===== src/rtl/sfp_norm_ctrl.sv =====
// Softmax-normalisation sequencer: buffers a vector, sums it, then streams (x << FRAC) / sum.
// Optional: define SFP_NORM_SKIP_ZERO_EN to bypass the divider for zero elements of a non-zero-sum vector.
module sfp_norm_ctrl #(
  parameter int N_ELEM = 8,
  parameter int DW     = 20,
  parameter int FRAC   = 8
) (
  input  logic          clk,
  input  logic          rst,
  input  logic          in_valid,
  output logic          in_ready,
  input  logic [DW-1:0] in_data,
  output logic          div_start,
  output logic [DW-1:0] div_a,
  output logic [DW-1:0] div_b,
  input  logic          div_busy,
  input  logic          div_done,
  input  logic          div_valid,
  input  logic [DW-1:0] div_val,
  output logic          out_valid,
  input  logic          out_ready,
  output logic [DW-1:0] out_data,
  output logic          out_last,
  output logic          out_err
);

  localparam int IW = $clog2(N_ELEM);
  localparam logic [IW-1:0] LAST_IDX = IW'(N_ELEM - 1);
  localparam logic [DW-1:0] MAX_VAL  = '1;

  typedef enum logic [1:0] {S_LOAD, S_ISSUE, S_WAIT, S_OUT} state_t;

  state_t        state;
  logic [IW-1:0] idx;
  logic [DW-1:0] sum;
  logic [DW-1:0] elem_mem [N_ELEM];

  function automatic logic [DW-1:0] sat_add(input logic [DW-1:0] a, input logic [DW-1:0] b);
    logic [DW:0] s;
    s = {1'b0, a} + {1'b0, b};
    return s[DW] ? MAX_VAL : s[DW-1:0];
  endfunction

  // Shift into a wide word so overflowing high bits saturate rather than vanish.
  function automatic logic [DW-1:0] sat_shift(input logic [DW-1:0] x);
    logic [DW+FRAC-1:0] w;
    w = {{FRAC{1'b0}}, x} << FRAC;
    return (|w[DW+FRAC-1:DW]) ? MAX_VAL : w[DW-1:0];
  endfunction

  always_ff @(posedge clk) begin
    if (state == S_LOAD && in_valid)
      elem_mem[idx] <= in_data;
  end

  always_ff @(posedge clk or negedge rst) begin
    if (!rst) begin
      state     <= S_LOAD;
      idx       <= '0;
      sum       <= '0;
      in_ready  <= 1'b1;
      div_start <= 1'b0;
      div_a     <= '0;
      div_b     <= '0;
      out_valid <= 1'b0;
      out_data  <= '0;
      out_last  <= 1'b0;
      out_err   <= 1'b0;
    end else begin
      div_start <= 1'b0;
      case (state)
        S_LOAD: begin
          if (in_valid) begin
            sum <= sat_add(sum, in_data);
            if (idx == LAST_IDX) begin
              idx      <= '0;
              in_ready <= 1'b0;
              state    <= S_ISSUE;
            end else begin
              idx <= idx + 1'b1;
            end
          end
        end
        S_ISSUE: begin
`ifdef SFP_NORM_SKIP_ZERO_EN
          if (elem_mem[idx] == '0 && sum != '0) begin
            out_data  <= '0;
            out_err   <= 1'b0;
            out_last  <= (idx == LAST_IDX);
            out_valid <= 1'b1;
            state     <= S_OUT;
          end else if (!div_busy) begin
            div_a     <= sat_shift(elem_mem[idx]);
            div_b     <= sum;
            div_start <= 1'b1;
            state     <= S_WAIT;
          end
`else
          if (!div_busy) begin
            div_a     <= sat_shift(elem_mem[idx]);
            div_b     <= sum;
            div_start <= 1'b1;
            state     <= S_WAIT;
          end
`endif
        end
        S_WAIT: begin
          if (div_done) begin
            out_data  <= div_valid ? div_val : MAX_VAL;
            out_err   <= ~div_valid;
            out_last  <= (idx == LAST_IDX);
            out_valid <= 1'b1;
            state     <= S_OUT;
          end
        end
        S_OUT: begin
          if (out_ready) begin
            out_valid <= 1'b0;
            if (idx == LAST_IDX) begin
              idx      <= '0;
              sum      <= '0;
              in_ready <= 1'b1;
              state    <= S_LOAD;
            end else begin
              idx   <= idx + 1'b1;
              state <= S_ISSUE;
            end
          end
        end
        default: state <= S_LOAD;
      endcase
    end
  end

endmodule

===== config.mk =====
export PLATFORM = asap7
export DESIGN_NAME = sfp_norm_ctrl
export DESIGN_NICKNAME = d
export VERILOG_FILES = /design/src/rtl/sfp_norm_ctrl.sv
export SDC_FILE = /design/constraint.sdc
export NUM_CORES = 1
export LEC_CHECK = 0
export BUFFER_PORTS_ARGS = -buffer_cell BUFx2_ASAP7_75t_R
export CAP_MARGIN = 20
export CORE_AREA = 1.2 1.2 18.3 18.5
export CORNER = BC
export CTS_CLUSTER_SIZE = 24
export DETAILED_ROUTE_END_ITERATION = 10
export DIE_AREA = 0 0 19.5 19.7
export PLACE_DENSITY = 0.81
export SLEW_MARGIN = 20
export SYNTH_ARGS = -nofsm -noshare
export SYNTH_HDL_FRONTEND = slang
export SYNTH_SLANG_ARGS = --single-unit

===== constraint.sdc =====
# times in ps, capacitances in fF
create_clock -name clk -period 823 [get_ports clk]
set_input_delay 0 -clock clk [delete_from_list [all_inputs] [get_ports clk]]
set_output_delay 0 -clock clk [all_outputs]
set_load 2 [all_outputs]

== Word level (Yosys, flattened, before mapping) ==
Memory sizes are Yosys's and may differ from the RTL's.
Index checks and enable logic that the tools add are counted.

* Register bits: 90
* RAM bits: 160
* Word-level logic and storage cells: 68
* Memories kept: 1

* Add/subtract/negate cells: 2
* Equality and inequality tests: 10
* Mux-type cells: 30
* Bitwise logic cells: 2
* Reduce and logical (&&, ||, !) cells: 12

{| class="wikitable"
|+ Memories
! memory !! words !! width !! read ports !! clocked after memory_dff !! write ports !! RTL line !! text
|-
| elem_mem || 8 || 20 || 1 || 0 || 1 || 36 || <nowiki>logic [DW-1:0] elem_mem [N_ELEM];</nowiki>
|}

{| class="wikitable"
|+ Operator list
! cell !! number
|-
| $mux W20 || 6
|-
| $pmux W20 S2 || 1
|-
| $add A20 B20 Y21 || 1
|-
| $mux W1 || 11
|-
| $mux W2 || 5
|-
| $ne A2 B2 Y1 const B || 5
|-
| $reduce_and A5 Y1 || 2
|-
| $mux W3 || 3
|-
| $pmux W2 S4 || 1
|-
| $reduce_or A8 Y1 || 1
|-
| $pmux W3 S2 || 1
|-
| $reduce_and A3 Y1 || 2
|-
| $eq A2 B2 Y1 const B || 2
|-
| $pmux W1 S2 || 2
|-
| $reduce_and A2 Y1 || 2
|-
| $reduce_and A4 Y1 || 1
|-
| $reduce_bool A2 Y1 || 2
|-
| $add A3 B1 Y3 const B || 1
|-
| $eq A3 B3 Y1 const B || 1
|-
| $eq A2 B1 Y1 const B || 1
|-
| $logic_not A2 Y1 || 1
|-
| $ne A2 B1 Y1 const B || 1
|-
| $not A1 Y1 || 2
|-
| $logic_and A1 B1 Y1 || 1
|}

== Depth between registers and ports, before layout ==
Gate-level depths: netlist of run 1.

* Word-level depth: 4
* Depth in mapped cells: 13
* Depth with buffers taken out: 11

== Worst setup path after synthesis of run 1 ==
No wires, ideal clock.

* Path kind: register to register
* Start: register sum[0]
* End: register sum[1]
* Setup time: 5.3 ps
* Data arrival time: 278.5 ps
* Path slack: 539.3 ps
* Cell stages (with the launch flop): 14
* Buffers on the path: 2
* Cells stage by stage: DFFASRHQNx1 > INVx1 > NAND2x1 > FAx1 > MAJx2 > OA211x2 > OA21x2 > OR3x1 > AND2x2 > OA21x2 > BUFx6f > BUFx12f > OA21x2 > AO21x2

* Cells in the longest elaborated chain, start to end: 4

{| class="wikitable"
|+ Ends and longest elaborated chain
! what !! RTL line !! text
|-
| start: declaration || 35 || <nowiki>logic [DW-1:0] sum;</nowiki>
|-
| start signal: assignment || 74 || <nowiki>sum <= sat_add(sum, in_data);</nowiki>
|-
| $add A20 B20 Y21 || 40 || <nowiki>s = {1'b0, a} + {1'b0, b};</nowiki>
|-
| $mux W20 || 41 || <nowiki>return s[DW] ? MAX_VAL : s[DW-1:0];</nowiki>
|-
| $mux W20 || 73 || <nowiki>if (in_valid) begin</nowiki>
|-
| $pmux W20 S2 || 71 || <nowiki>case (state)</nowiki>
|}

Every way passes these cells. The select of a mux whose other input is x is not followed.
A chain may end at the register's enable or synchronous reset.

== Worst setup path after layout of run 1 ==
* Start: register idx[1]
* End: memory elem_mem[2][16]

{| class="wikitable"
|+ RTL lines
! what !! RTL line !! text
|-
| start: declaration || 34 || <nowiki>logic [IW-1:0] idx;</nowiki>
|-
| start signal: assignment || 80 || <nowiki>idx <= idx + 1'b1;</nowiki>
|-
| start signal: assignment || 125 || <nowiki>idx <= idx + 1'b1;</nowiki>
|-
| end: declaration || 36 ||
|}

Straight into the memory's write port.

==> summary.txt, run 1 <==
Run status
  – Outcome: completed

Floorplanning
  – Die height: 19.7 µm
  – Die area: 384 µm²
  – Initial cell density of the core: 59.9%
  – Die X: 19.5 µm
  – Area of the core: 289 µm²
  – # IOs: 112
  – Row count: 63

Synth
  – XOR/XNOR Fraction of Synth Area: 3.19%
  – Post-Syn Area: 173 µm²
  – Largest family of logic cells by synthesized area: compound AO/OA/AOI/OAI gates
  – FF+latch count, synth: 243
  – Largest cells by area after synthesis: DFFHQNx1, DFFASRHQNx1, AO21x1
  – Synth top area share: 26.9%
  – YS warnings: 1
  – Post-Syn Area per Cell: 0.133 µm²
  – Sequential area share after synthesis: 45.1%
  – Cell variety after synth: 43
  – Cell taking the most area after synthesis: DFFHQNx1
  – Complex-gate fraction of the synthesized area: 22.9%
  – Synth async-reset ratio: 34.2%
  – Simple-gate share of the synthesized area: 19.6%
  – Post-Syn Instances: 1,304
  – Post-synthesis adder-cell area fraction: 0.875%
  – Main synth FF type: DFFHQNx1

Detailed routing
  – Vias: 12,944
  – ANT nets after route: 0
  – Initial DRC Count: 413
  – DRT Pass-1 Iters: 4
  – DR vias/cell: 7.20
  – Routed WL per cell: 2.10 µm
  – Post-Route WL: 3770 µm
  – DRC: 0

Layout
  – Commonest non-fill, non-tap cell in the layout: BUFx2
  – FF/Latch Area: 78.1 µm²
  – Post-layout util: 71.2%
  – Layout area overhead: 18.9%
  – Final Net Count: 1,699
  – Multi-input gate area: 80.6 µm²
  – Most frequent cells in the layout: BUFx2, DFFHQNx1, AO21x1
  – Fraction of layout cells with a size suffix above 1: 38.1%
  – Fill count: 1,338
  – # diodes: 0

Clock network
  – TritonCTS clock tree: built
  – Clock Sinks: 243
  – CTS clock-pin slew for the worst setup and hold paths: 13 ps
  – # hold bufs at CTS: 211
  – Bufs on Longest Clock Path: 3
  – Clock latency at the later pin of the worst-skew pair: 74 ps
  – Total CTS buffers: 27
  – H-tree levels: 1
  – Setup bufs post-CTS: 0
  – CTS resizes: 0
  – Root Buffer: BUFx4

GRT
  – First-pass GRT wire length: 5940 µm
  – Total gr overflow: 0
  – Vias in the first global route: 11,802
  – Largest net degree at the start of global routing: 104
  – Gr usage total: 11.7%

Placement
  – Port bufs: 111
  – Gp weighted congestion: 0.569
  – Final HPWL DP: 2280 µm

STA
  – Fin crit period: 366 ps
  – Final period util: 44.4%
  – Setup TNS Final: 0 ps
  – Hold violation total from the final report: 0
  – Rel. slew slack: 24.5%
  – Setup Viol. Count Final: 0
  – RSZ-0062 raised after global routing: no
  – Measured slew at the worst slew-check pin: 241 ps
  – Peak Freq: 2740 MHz
  – Clk_skew: 5.88 ps
  – Fin. max-slew vios: 0
  – Min Hold Slack: 3.53 ps

Power
  – P_leak: 121 nW
  – Max VDD drop: 3.42 mV
  – Power Density: 12,300 nW/µm²

Critical path
  – Kind of critical path: register to register
  – Worst Path Required: 890 ps
  – Crit. End Element: register
  – Setup crit start kind: register
  – WP data arrival: 433 ps
  – Crit-path max FO: 35

Job
  – Maxcap violations: 0

Worst hold path
  – Hold crit path type: input port to register
-- sequential cells by signal (all words and copies together) (netlist names) --
signal / cells
elem_mem: 160
div_b: 20
out_data: 20
sum: 20
div_a: 13
idx: 3
state: 2
div_start: 1
in_ready: 1
out_err: 1
out_last: 1
out_valid: 1
-- area by class of cell --
type	count	area share [%]
multi-input cells	806	39.1
clock buffers	46	3.25
clock inverters	3	0.0920
inverters	150	3.19
flip-flops and latches	243	37.9
well taps	126	1.78
repair buffers	340	12.9
tie cells	83	1.76
-- through the flow --
stage	setup slack, ps	area, µm²	power (W)	cells
finish	457	206	0.00252	1797
global route	445	206	0.00260	1797
CTS	468	206	0.00250	1797
detailed placement	468	184	0.00209	1537
global placement	423	181	0.00207	1523
floorplan	539	177	0.00195	1386
-- power by group --
part	total [W]	internal, W	switching, W
Combinational	0.00116	0.000645	0.000511
Sequential	0.00101	0.000831	0.000180
Clock	0.000357	0.000203	0.000155
Total	0.00252	0.00168	0.000845
-- final timing paths --
| check | start | end | slack [ps] | cells after the start |
|---|---|---|---|---|
| max reg2reg | idx[1] | elem_mem[2][16] | 457 | 6 |
| min in group asynchronous | rst | sum[1] | 8 | 7 |
| max | idx[1] | elem_mem[2][16] | 457 | 6 |
| max in group asynchronous | rst | div_a[14] | 753 | 7 |
| min reg2reg | elem_mem[5][15] | elem_mem[5][15] | 45 | 2 |
| min | div_val[17] | out_data[17] | 4 | 7 |
-- kinds of logic after synthesis --
| family | Yosys count |
|---|---|
| AOI/OAI and AO/OA | 381 |
| xor gates and xnor gates | 34 |
| adders and majority gates | 11 |
| buffers and inverters | 254 |
| DFF | 243 |
| other | 1 |
| and+or+nand+nor | 380 |
-- cell usage after synthesis (10+ instances only) --
| cell type | n |
|---|---|
| DFFHQNx1 | 160 |
| AO21x1 | 158 |
| INVx1 | 149 |
| NOR2x1 | 127 |
| NAND2x1 | 126 |
| BUFx2 | 101 |
| OA21x2 | 99 |
| DFFASRHQNx1 | 83 |
| OA211x2 | 61 |
| OR3x1 | 56 |
| XNOR2x2 | 24 |
| AND4x1 | 23 |
| AND2x2 | 19 |
| AO22x1 | 17 |
| AND3x1 | 14 |
| OA22x2 | 12 |
| MAJx2 | 10 |
-- routing by layer --
metal	global-route usage, %	vias up	part of all wire (%)	wire length, µm
M2	26.8	7038	36	1360
M5	2.55	0	2.8	105
M4	2.12	98	10	390
M7	0	-	0	0
M3	25.1	894	51	1910
M1	-	4914	-	-
M6	0	0	0	0
-- worst max-delay path: stages, from the launching register on --
cell and delay [ps]:
DFFASRHQNx1 104, INVx1 100, AND4x1 61, BUFx10 31, BUFx12 23, NOR2x1 10, AO21x1 16
(Power assumes the default switching activity.)
==> inputs of run 2 (changes only) <==
==> constraint.sdc (replaced) <==
# times in ps, capacitances in fF
create_clock -name clk -period 350 [get_ports clk]
set_input_delay 0 -clock clk [delete_from_list [all_inputs] [get_ports clk]]
set_output_delay 0 -clock clk [all_outputs]
set_load 2 [all_outputs]
==> run 2 against run 1 <==
  * First-iteration DRC count shrank 26%
  * Non-clock buffer count up 6
  * Count of clock-buffer cells in the layout did not move
  * Via count decreased by 0.48%
  * Die area did not move
  * Combinational power increased by 130%
  * Register-to-register slack got worse by 430 ps
  * Cell area down 0.39%
  * Global-route usage decreased by 0.082 points
==> summary.txt, run 2 (synthesis gave the netlist of run 1 again) <==
Critical path
  – Max incr delay on CP: 52 ps
  – RR Endpoint: sum[18]
  – Worst Path Required: 418 ps
  – Crit-path max FO: 18
  – Setup crit start kind: register
  – Kind of critical path: register to register
  – WP buf/inv: 1
  – R2R cell count: 11
  – Crit. End Element: register
  – Worst path slowest cell: DFFASRHQNx1
  – WP data arrival: 388 ps
  – Reg-to-reg critical path startpoint: sum[0]
  – CP top delay family: simple AND/OR/NAND/NOR gates
  – Reg2reg setup slack: 30 ps
  – Crit-path cells: INVx1 > NAND2x1 > FAx1 > MAJx2 > OA211x2 > OA21x2 > OR3x1 > AND2x2 > OA21x2 > AND2x4 > OR4x1
  – Cell repeated most along the worst path: OA21x2

Placement
  – Port bufs: 111
  – Final HPWL DP: 2200 µm
  – Dpl cell area: 183 µm²
  – Gp weighted congestion: 0.564

Power
  – Power Total: 0.00591 W
  – Power Density: 28,800 nW/µm²
  – P_leak: 119 nW
  – Max VDD drop: 8.52 mV

Floorplanning
  – # IOs: 112
  – Row count: 63
  – Die height: 19.7 µm
  – Area of the core: 289 µm²
  – Die X: 19.5 µm
  – Die area: 384 µm²
  – Initial cell density of the core: 59.9%

Layout
  – Fill count: 1,329
  – Design area: 205 µm²
  – Commonest non-fill, non-tap cell in the layout: BUFx2
  – # diodes: 0
  – Largest register by flop count: elem_mem
  – Most frequent cells in the layout: BUFx2, DFFHQNx1, AO21x1
  – Layout area overhead: 18.5%
  – Final Net Count: 1,706
  – Fraction of layout cells with a size suffix above 1: 38.3%
  – Largest register FFs: 160

Worst hold path
  – Hold Path Sink: state[1]
  – HP Start: out_ready
  – Hold crit path type: input port to register
  – Worst hold stages: 8

GRT
  – First-pass GRT wire length: 5910 µm
  – Largest net degree at the start of global routing: 76
  – Gr usage total: 11.6%
  – Vias in the first global route: 11,633
  – Total gr overflow: 0

Clock network
  – Setup bufs post-CTS: 0
  – Clock Sinks: 243
  – CTS resizes: 0
  – Total CTS buffers: 28
  – # hold bufs at CTS: 212
  – TritonCTS clock tree: built
  – Clock latency at the later pin of the worst-skew pair: 74 ps
  – Bufs on Longest Clock Path: 3
  – CTS clock-pin slew for the worst setup and hold paths: 13 ps
  – H-tree levels: 1
  – Root Buffer: BUFx4

Detailed routing
  – ANT nets after route: 0
  – DR vias/cell: 7.14
  – DRC: 0
  – Routed WL per cell: 2.08 µm
  – Post-Route WL: 3750 µm
  – DRT Pass-1 Iters: 4
  – Vias: 12,882
  – Initial DRC Count: 307

STA
  – Peak Freq: 3120 MHz
  – Setup Viol. Count Final: 0
  – Hold violation total from the final report: 0
  – Fin. max-slew vios: 0
  – Clk_skew: 6.32 ps
  – Min Hold Slack: 4.58 ps
  – Rel. slew slack: 29.2%
  – Setup TNS Final: 0 ps
  – Fin crit period: 320 ps
  – Measured slew at the worst slew-check pin: 227 ps
  – Final period util: 91.5%
  – RSZ-0062 raised after global routing: no

Job
  – Maxcap violations: 0

Run status
  – Outcome: completed
==> run 2: cell count changes in the layout (fill, tap and decap cells not counted) <==
cell,change
BUFx3,+18
BUFx10,-5
BUFx6f,-4
BUFx2,+3
BUFx5,-3
BUFx12,-2
BUFx4,-2
BUFx4f,+2
BUFx8,-1
INVx1,+1
INVx3,-1
==> run 2: layout make-up <==
| type | instances | area [µm²] | share of cell area (%) |
|---|---|---|---|
| Timing Repair Buffer | 346 | 25.7 | 12.5 |
| Sequential cell | 243 | 78.1 | 38.1 |
| Clock buffer | 46 | 6.81 | 3.32 |
| Tap cell | 126 | 3.67 | 1.79 |
| Inverter | 150 | 6.58 | 3.20 |
| Clock inverter | 3 | 0.160 | 0.0781 |
| Multi-Input combinational cell | 806 | 80.6 | 39.3 |
| Tie cell | 83 | 3.63 | 1.77 |
==> run 2: per-layer routing <==
layer / vias up / routed length [µm] / GRT usage (%)
M7: - / 0 / 0
M6: 0 / 0 / 0
M1: 4926 / - / -
M4: 120 / 389 / 1.67
M5: 0 / 133 / 2.96
M2: 6931 / 1360 / 27.2
M3: 905 / 1870 / 24.5
==> run 2: tightest hold or removal path: cells and delay by family <==
family                 cells  cell delay, ps
AO/OA/AOI/OAI              1              13
buffers and inverters      6              72
AND/OR/NAND/NOR            1               5
==> run 2: worst max path at each step <==
stage / depth (start not counted) / endpoint / slack (ps) / start
4_1_cts: 11 / sum[18] / 41 / sum[0]
5_1_grt: 11 / sum[18] / 24 / sum[0]
6_report: 11 / sum[18] / 30 / sum[0]
2_1_floorplan: 13 / sum[1] / 66 / sum[0]
3_3_place_gp: 11 / sum[18] / 48 / sum[0]
3_5_place_dp: 11 / sum[18] / 46 / sum[0]
==> run 2: metrics by stage <==
stage,setup WS [ps],utilization (%),cells
4_1_cts,41.2,70.9,1803
2_1_floorplan,66.3,-,1386
6_report,29.8,70.9,1803
5_1_grt,23.7,70.9,1803
3_3_place_gp,48.2,63.2,1542
3_5_place_dp,45.5,63.2,1542
==> run 2: power by group <==
part,internal [W],switching (W),total (W)
Combinational,0.00149,0.00121,0.00271
Sequential,0.00196,0.000403,0.00236
Clock,0.000485,0.000366,0.000851
Total,0.00393,0.00198,0.00591
==> inputs of run 3 (changes only) <==
--- a/config.mk
+++ b/config.mk
@@ -13,6 +13,7 @@
 export DETAILED_ROUTE_END_ITERATION = 10
 export DIE_AREA = 0 0 19.5 19.7
 export PLACE_DENSITY = 0.81
+export REMOVE_ABC_BUFFERS = 1
 export SLEW_MARGIN = 20
 export SYNTH_ARGS = -nofsm -noshare
 export SYNTH_HDL_FRONTEND = slang
==> run 3 against run 2 <==
  * First-iteration DRC count rose by 6.5%
  * Die area is the same
  * Largest power group unchanged
  * Cell area rose by 1.7%
  * Global-route usage up 1.0 points
  * Power is 3.8% higher
  * Critical path depth did not move
  * Setup slack better by 11 ps
  * Final cell count up 1.3%
  * Largest cell class unchanged
  * Register-to-register slack better by 11 ps
  * Non-clock buffer count is 20 higher
  * Routed wire length up 9.2%
  * Combinational power grew 1%
==> summary.txt, run 3 (synthesis gave the netlist of run 1 again) <==
Run status
  – Outcome: completed

STA
  – Fin. max-slew vios: 0
  – Hold violation total from the final report: 0
  – Peak Freq: 3230 MHz
  – Fin crit period: 309 ps
  – Setup TNS Final: 0 ps
  – Measured slew at the worst slew-check pin: 134 ps
  – Clk_skew: 5.36 ps
  – Min Hold Slack: 1.96 ps
  – RSZ-0062 raised after global routing: no
  – Final period util: 88.4%
  – Rel. slew slack: 58.0%
  – Setup Viol. Count Final: 0

Clock network
  – Total CTS buffers: 28
  – Root Buffer: BUFx4
  – CTS clock-pin slew for the worst setup and hold paths: 15 ps
  – H-tree levels: 1
  – TritonCTS clock tree: built
  – Clock Sinks: 243
  – Clock latency at the later pin of the worst-skew pair: 76 ps
  – Bufs on Longest Clock Path: 3

Power
  – Sequential fraction of design power: 38.3%
  – Clock share of power: 17.0%
  – Power Total: 0.00614 W
  – Switching share of power: 33.2%
  – Comb power frac: 44.8%
  – P_leak: 122 nW
  – Pint: 0.00410 W
  – Switching pwr: 0.00204 W
  – Max VDD drop: 9.60 mV
  – Power Density: 29,400 nW/µm²

Layout
  – Design area: 209 µm²
  – # diodes: 0
  – Largest register by flop count: elem_mem
  – Final Net Count: 1,726
  – Largest register FFs: 160
  – Layout area overhead: 20.4%
  – Post-layout util: 72.1%
  – Most frequent cells in the layout: BUFx2, DFFHQNx1, AO21x1
  – Fraction of layout cells with a size suffix above 1: 39.2%
  – Commonest non-fill, non-tap cell in the layout: BUFx2

Placement
  – Gp weighted congestion: 0.555
  – Final HPWL DP: 2190 µm
  – Port bufs: 111
  – Dpl cell area: 183 µm²

GRT
  – Largest net degree at the start of global routing: 57
  – First-pass GRT wire length: 6360 µm
  – Total gr overflow: 0
  – Gr usage total: 12.6%
  – Vias in the first global route: 12,174

Detailed routing
  – DRC: 0
  – ANT nets after route: 0
  – DRT Pass-1 Iters: 4
  – DR vias/cell: 7.33
  – Post-Route WL: 4100 µm
  – Vias: 13,384
  – Initial DRC Count: 327
  – Routed WL per cell: 2.24 µm

Critical path
  – WP data arrival: 379 ps
  – Crit. End Element: register
  – Max incr delay on CP: 51 ps
  – Crit-path cells: INVx1 > NAND2x1 > FAx1 > MAJx2 > OA211x2 > OA21x2 > OR3x1 > AND2x2 > OA21x2 > AND2x4 > OR4x1
  – CP top delay family: simple AND/OR/NAND/NOR gates
  – Cell repeated most along the worst path: OA21x2
  – Worst Path Required: 419 ps
  – Kind of critical path: register to register
  – WP buf/inv: 1
  – Crit-path max FO: 18
  – Levels on crit path: 11
  – Worst path slowest cell: DFFASRHQNx1
  – Setup crit start kind: register
  – R2R cell count: 11

Floorplanning
  – # IOs: 112
  – Die height: 19.7 µm
  – Die area: 384 µm²
  – Initial cell density of the core: 59.9%
  – Area of the core: 289 µm²
  – Die X: 19.5 µm
  – Row count: 63

Worst hold path
  – Hold crit path type: input port to asynchronous set/reset pin

Job
  – Maxcap violations: 0
==> run 3: worst paths after layout <==
path / from / to / slack (ps)
worst max-delay path: sum[0] / sum[18] / 41
worst min register to register: elem_mem[6][12] / elem_mem[6][12] / 45
min in group clk: div_val[2] / out_data[2] / 5
worst min-delay path: rst / out_data[9] / 2
worst max register to register: sum[0] / sum[18] / 41
max in group asynchronous: rst / in_ready / 263
==> run 3: routing by layer <==
metal / wire length (µm) / GRT usage (%) / share of wire, %
M2: 1370 / 28.0 / 33
M3: 2080 / 27.3 / 51
M4: 502 / 2.68 / 12
M5: 139 / 3.22 / 3.4
M6: 0 / 0 / 0
M7: 0 / 0 / 0
==> run 3: cell type report <==
type | count | area [µm²]
fillers | 1294 | 80.7
clock buffers | 50 | 8.68
tie cells | 83 | 3.63
inverters | 150 | 6.58
well taps | 126 | 3.67
repair buffers | 366 | 27.2
clock inverters | 2 | 0.175
multi-input cells | 806 | 80.6
flip-flops and latches | 243 | 78.1
==> run 3: worst reg2reg max path, delay by kind of cell, from the launching register on <==
family	cells	stage delay [ps]
and+or+nand+nor	5	109
DFF	1	51
adders and majority gates	2	47
buffers and inverters	1	13
AOI/OAI and AO/OA	3	83
==> run 3: power by group through the flow <==
stage / combinational (W) / sequential (W) / clock (W)
finish: 0.00275 / 0.00235 / 0.00104
global route: 0.00286 / 0.00238 / 0.00108
CTS: 0.00270 / 0.00234 / 0.00104
detailed placement: 0.00253 / 0.00237 / 0
global placement: 0.00250 / 0.00236 / 0
floorplan: 0.00210 / 0.00242 / 0
==> run 3: repair_timing <==
item                                    4_1_cts  5_1_grt
hold buffers                                225        1
setup buffers                                 0        0
endpoints found under the setup margin        0        0
resized for setup                             0        0
endpoints found under the hold margin       262        1
==> run 3: per-stage QoR <==
step | setup slack, ps | cells
after floorplan | -163 | 1282
after global placement | 48.7 | 1548
after detailed placement | 46.4 | 1548
after CTS | 43.6 | 1825
after global routing | 32.2 | 1826
final | 40.6 | 1826
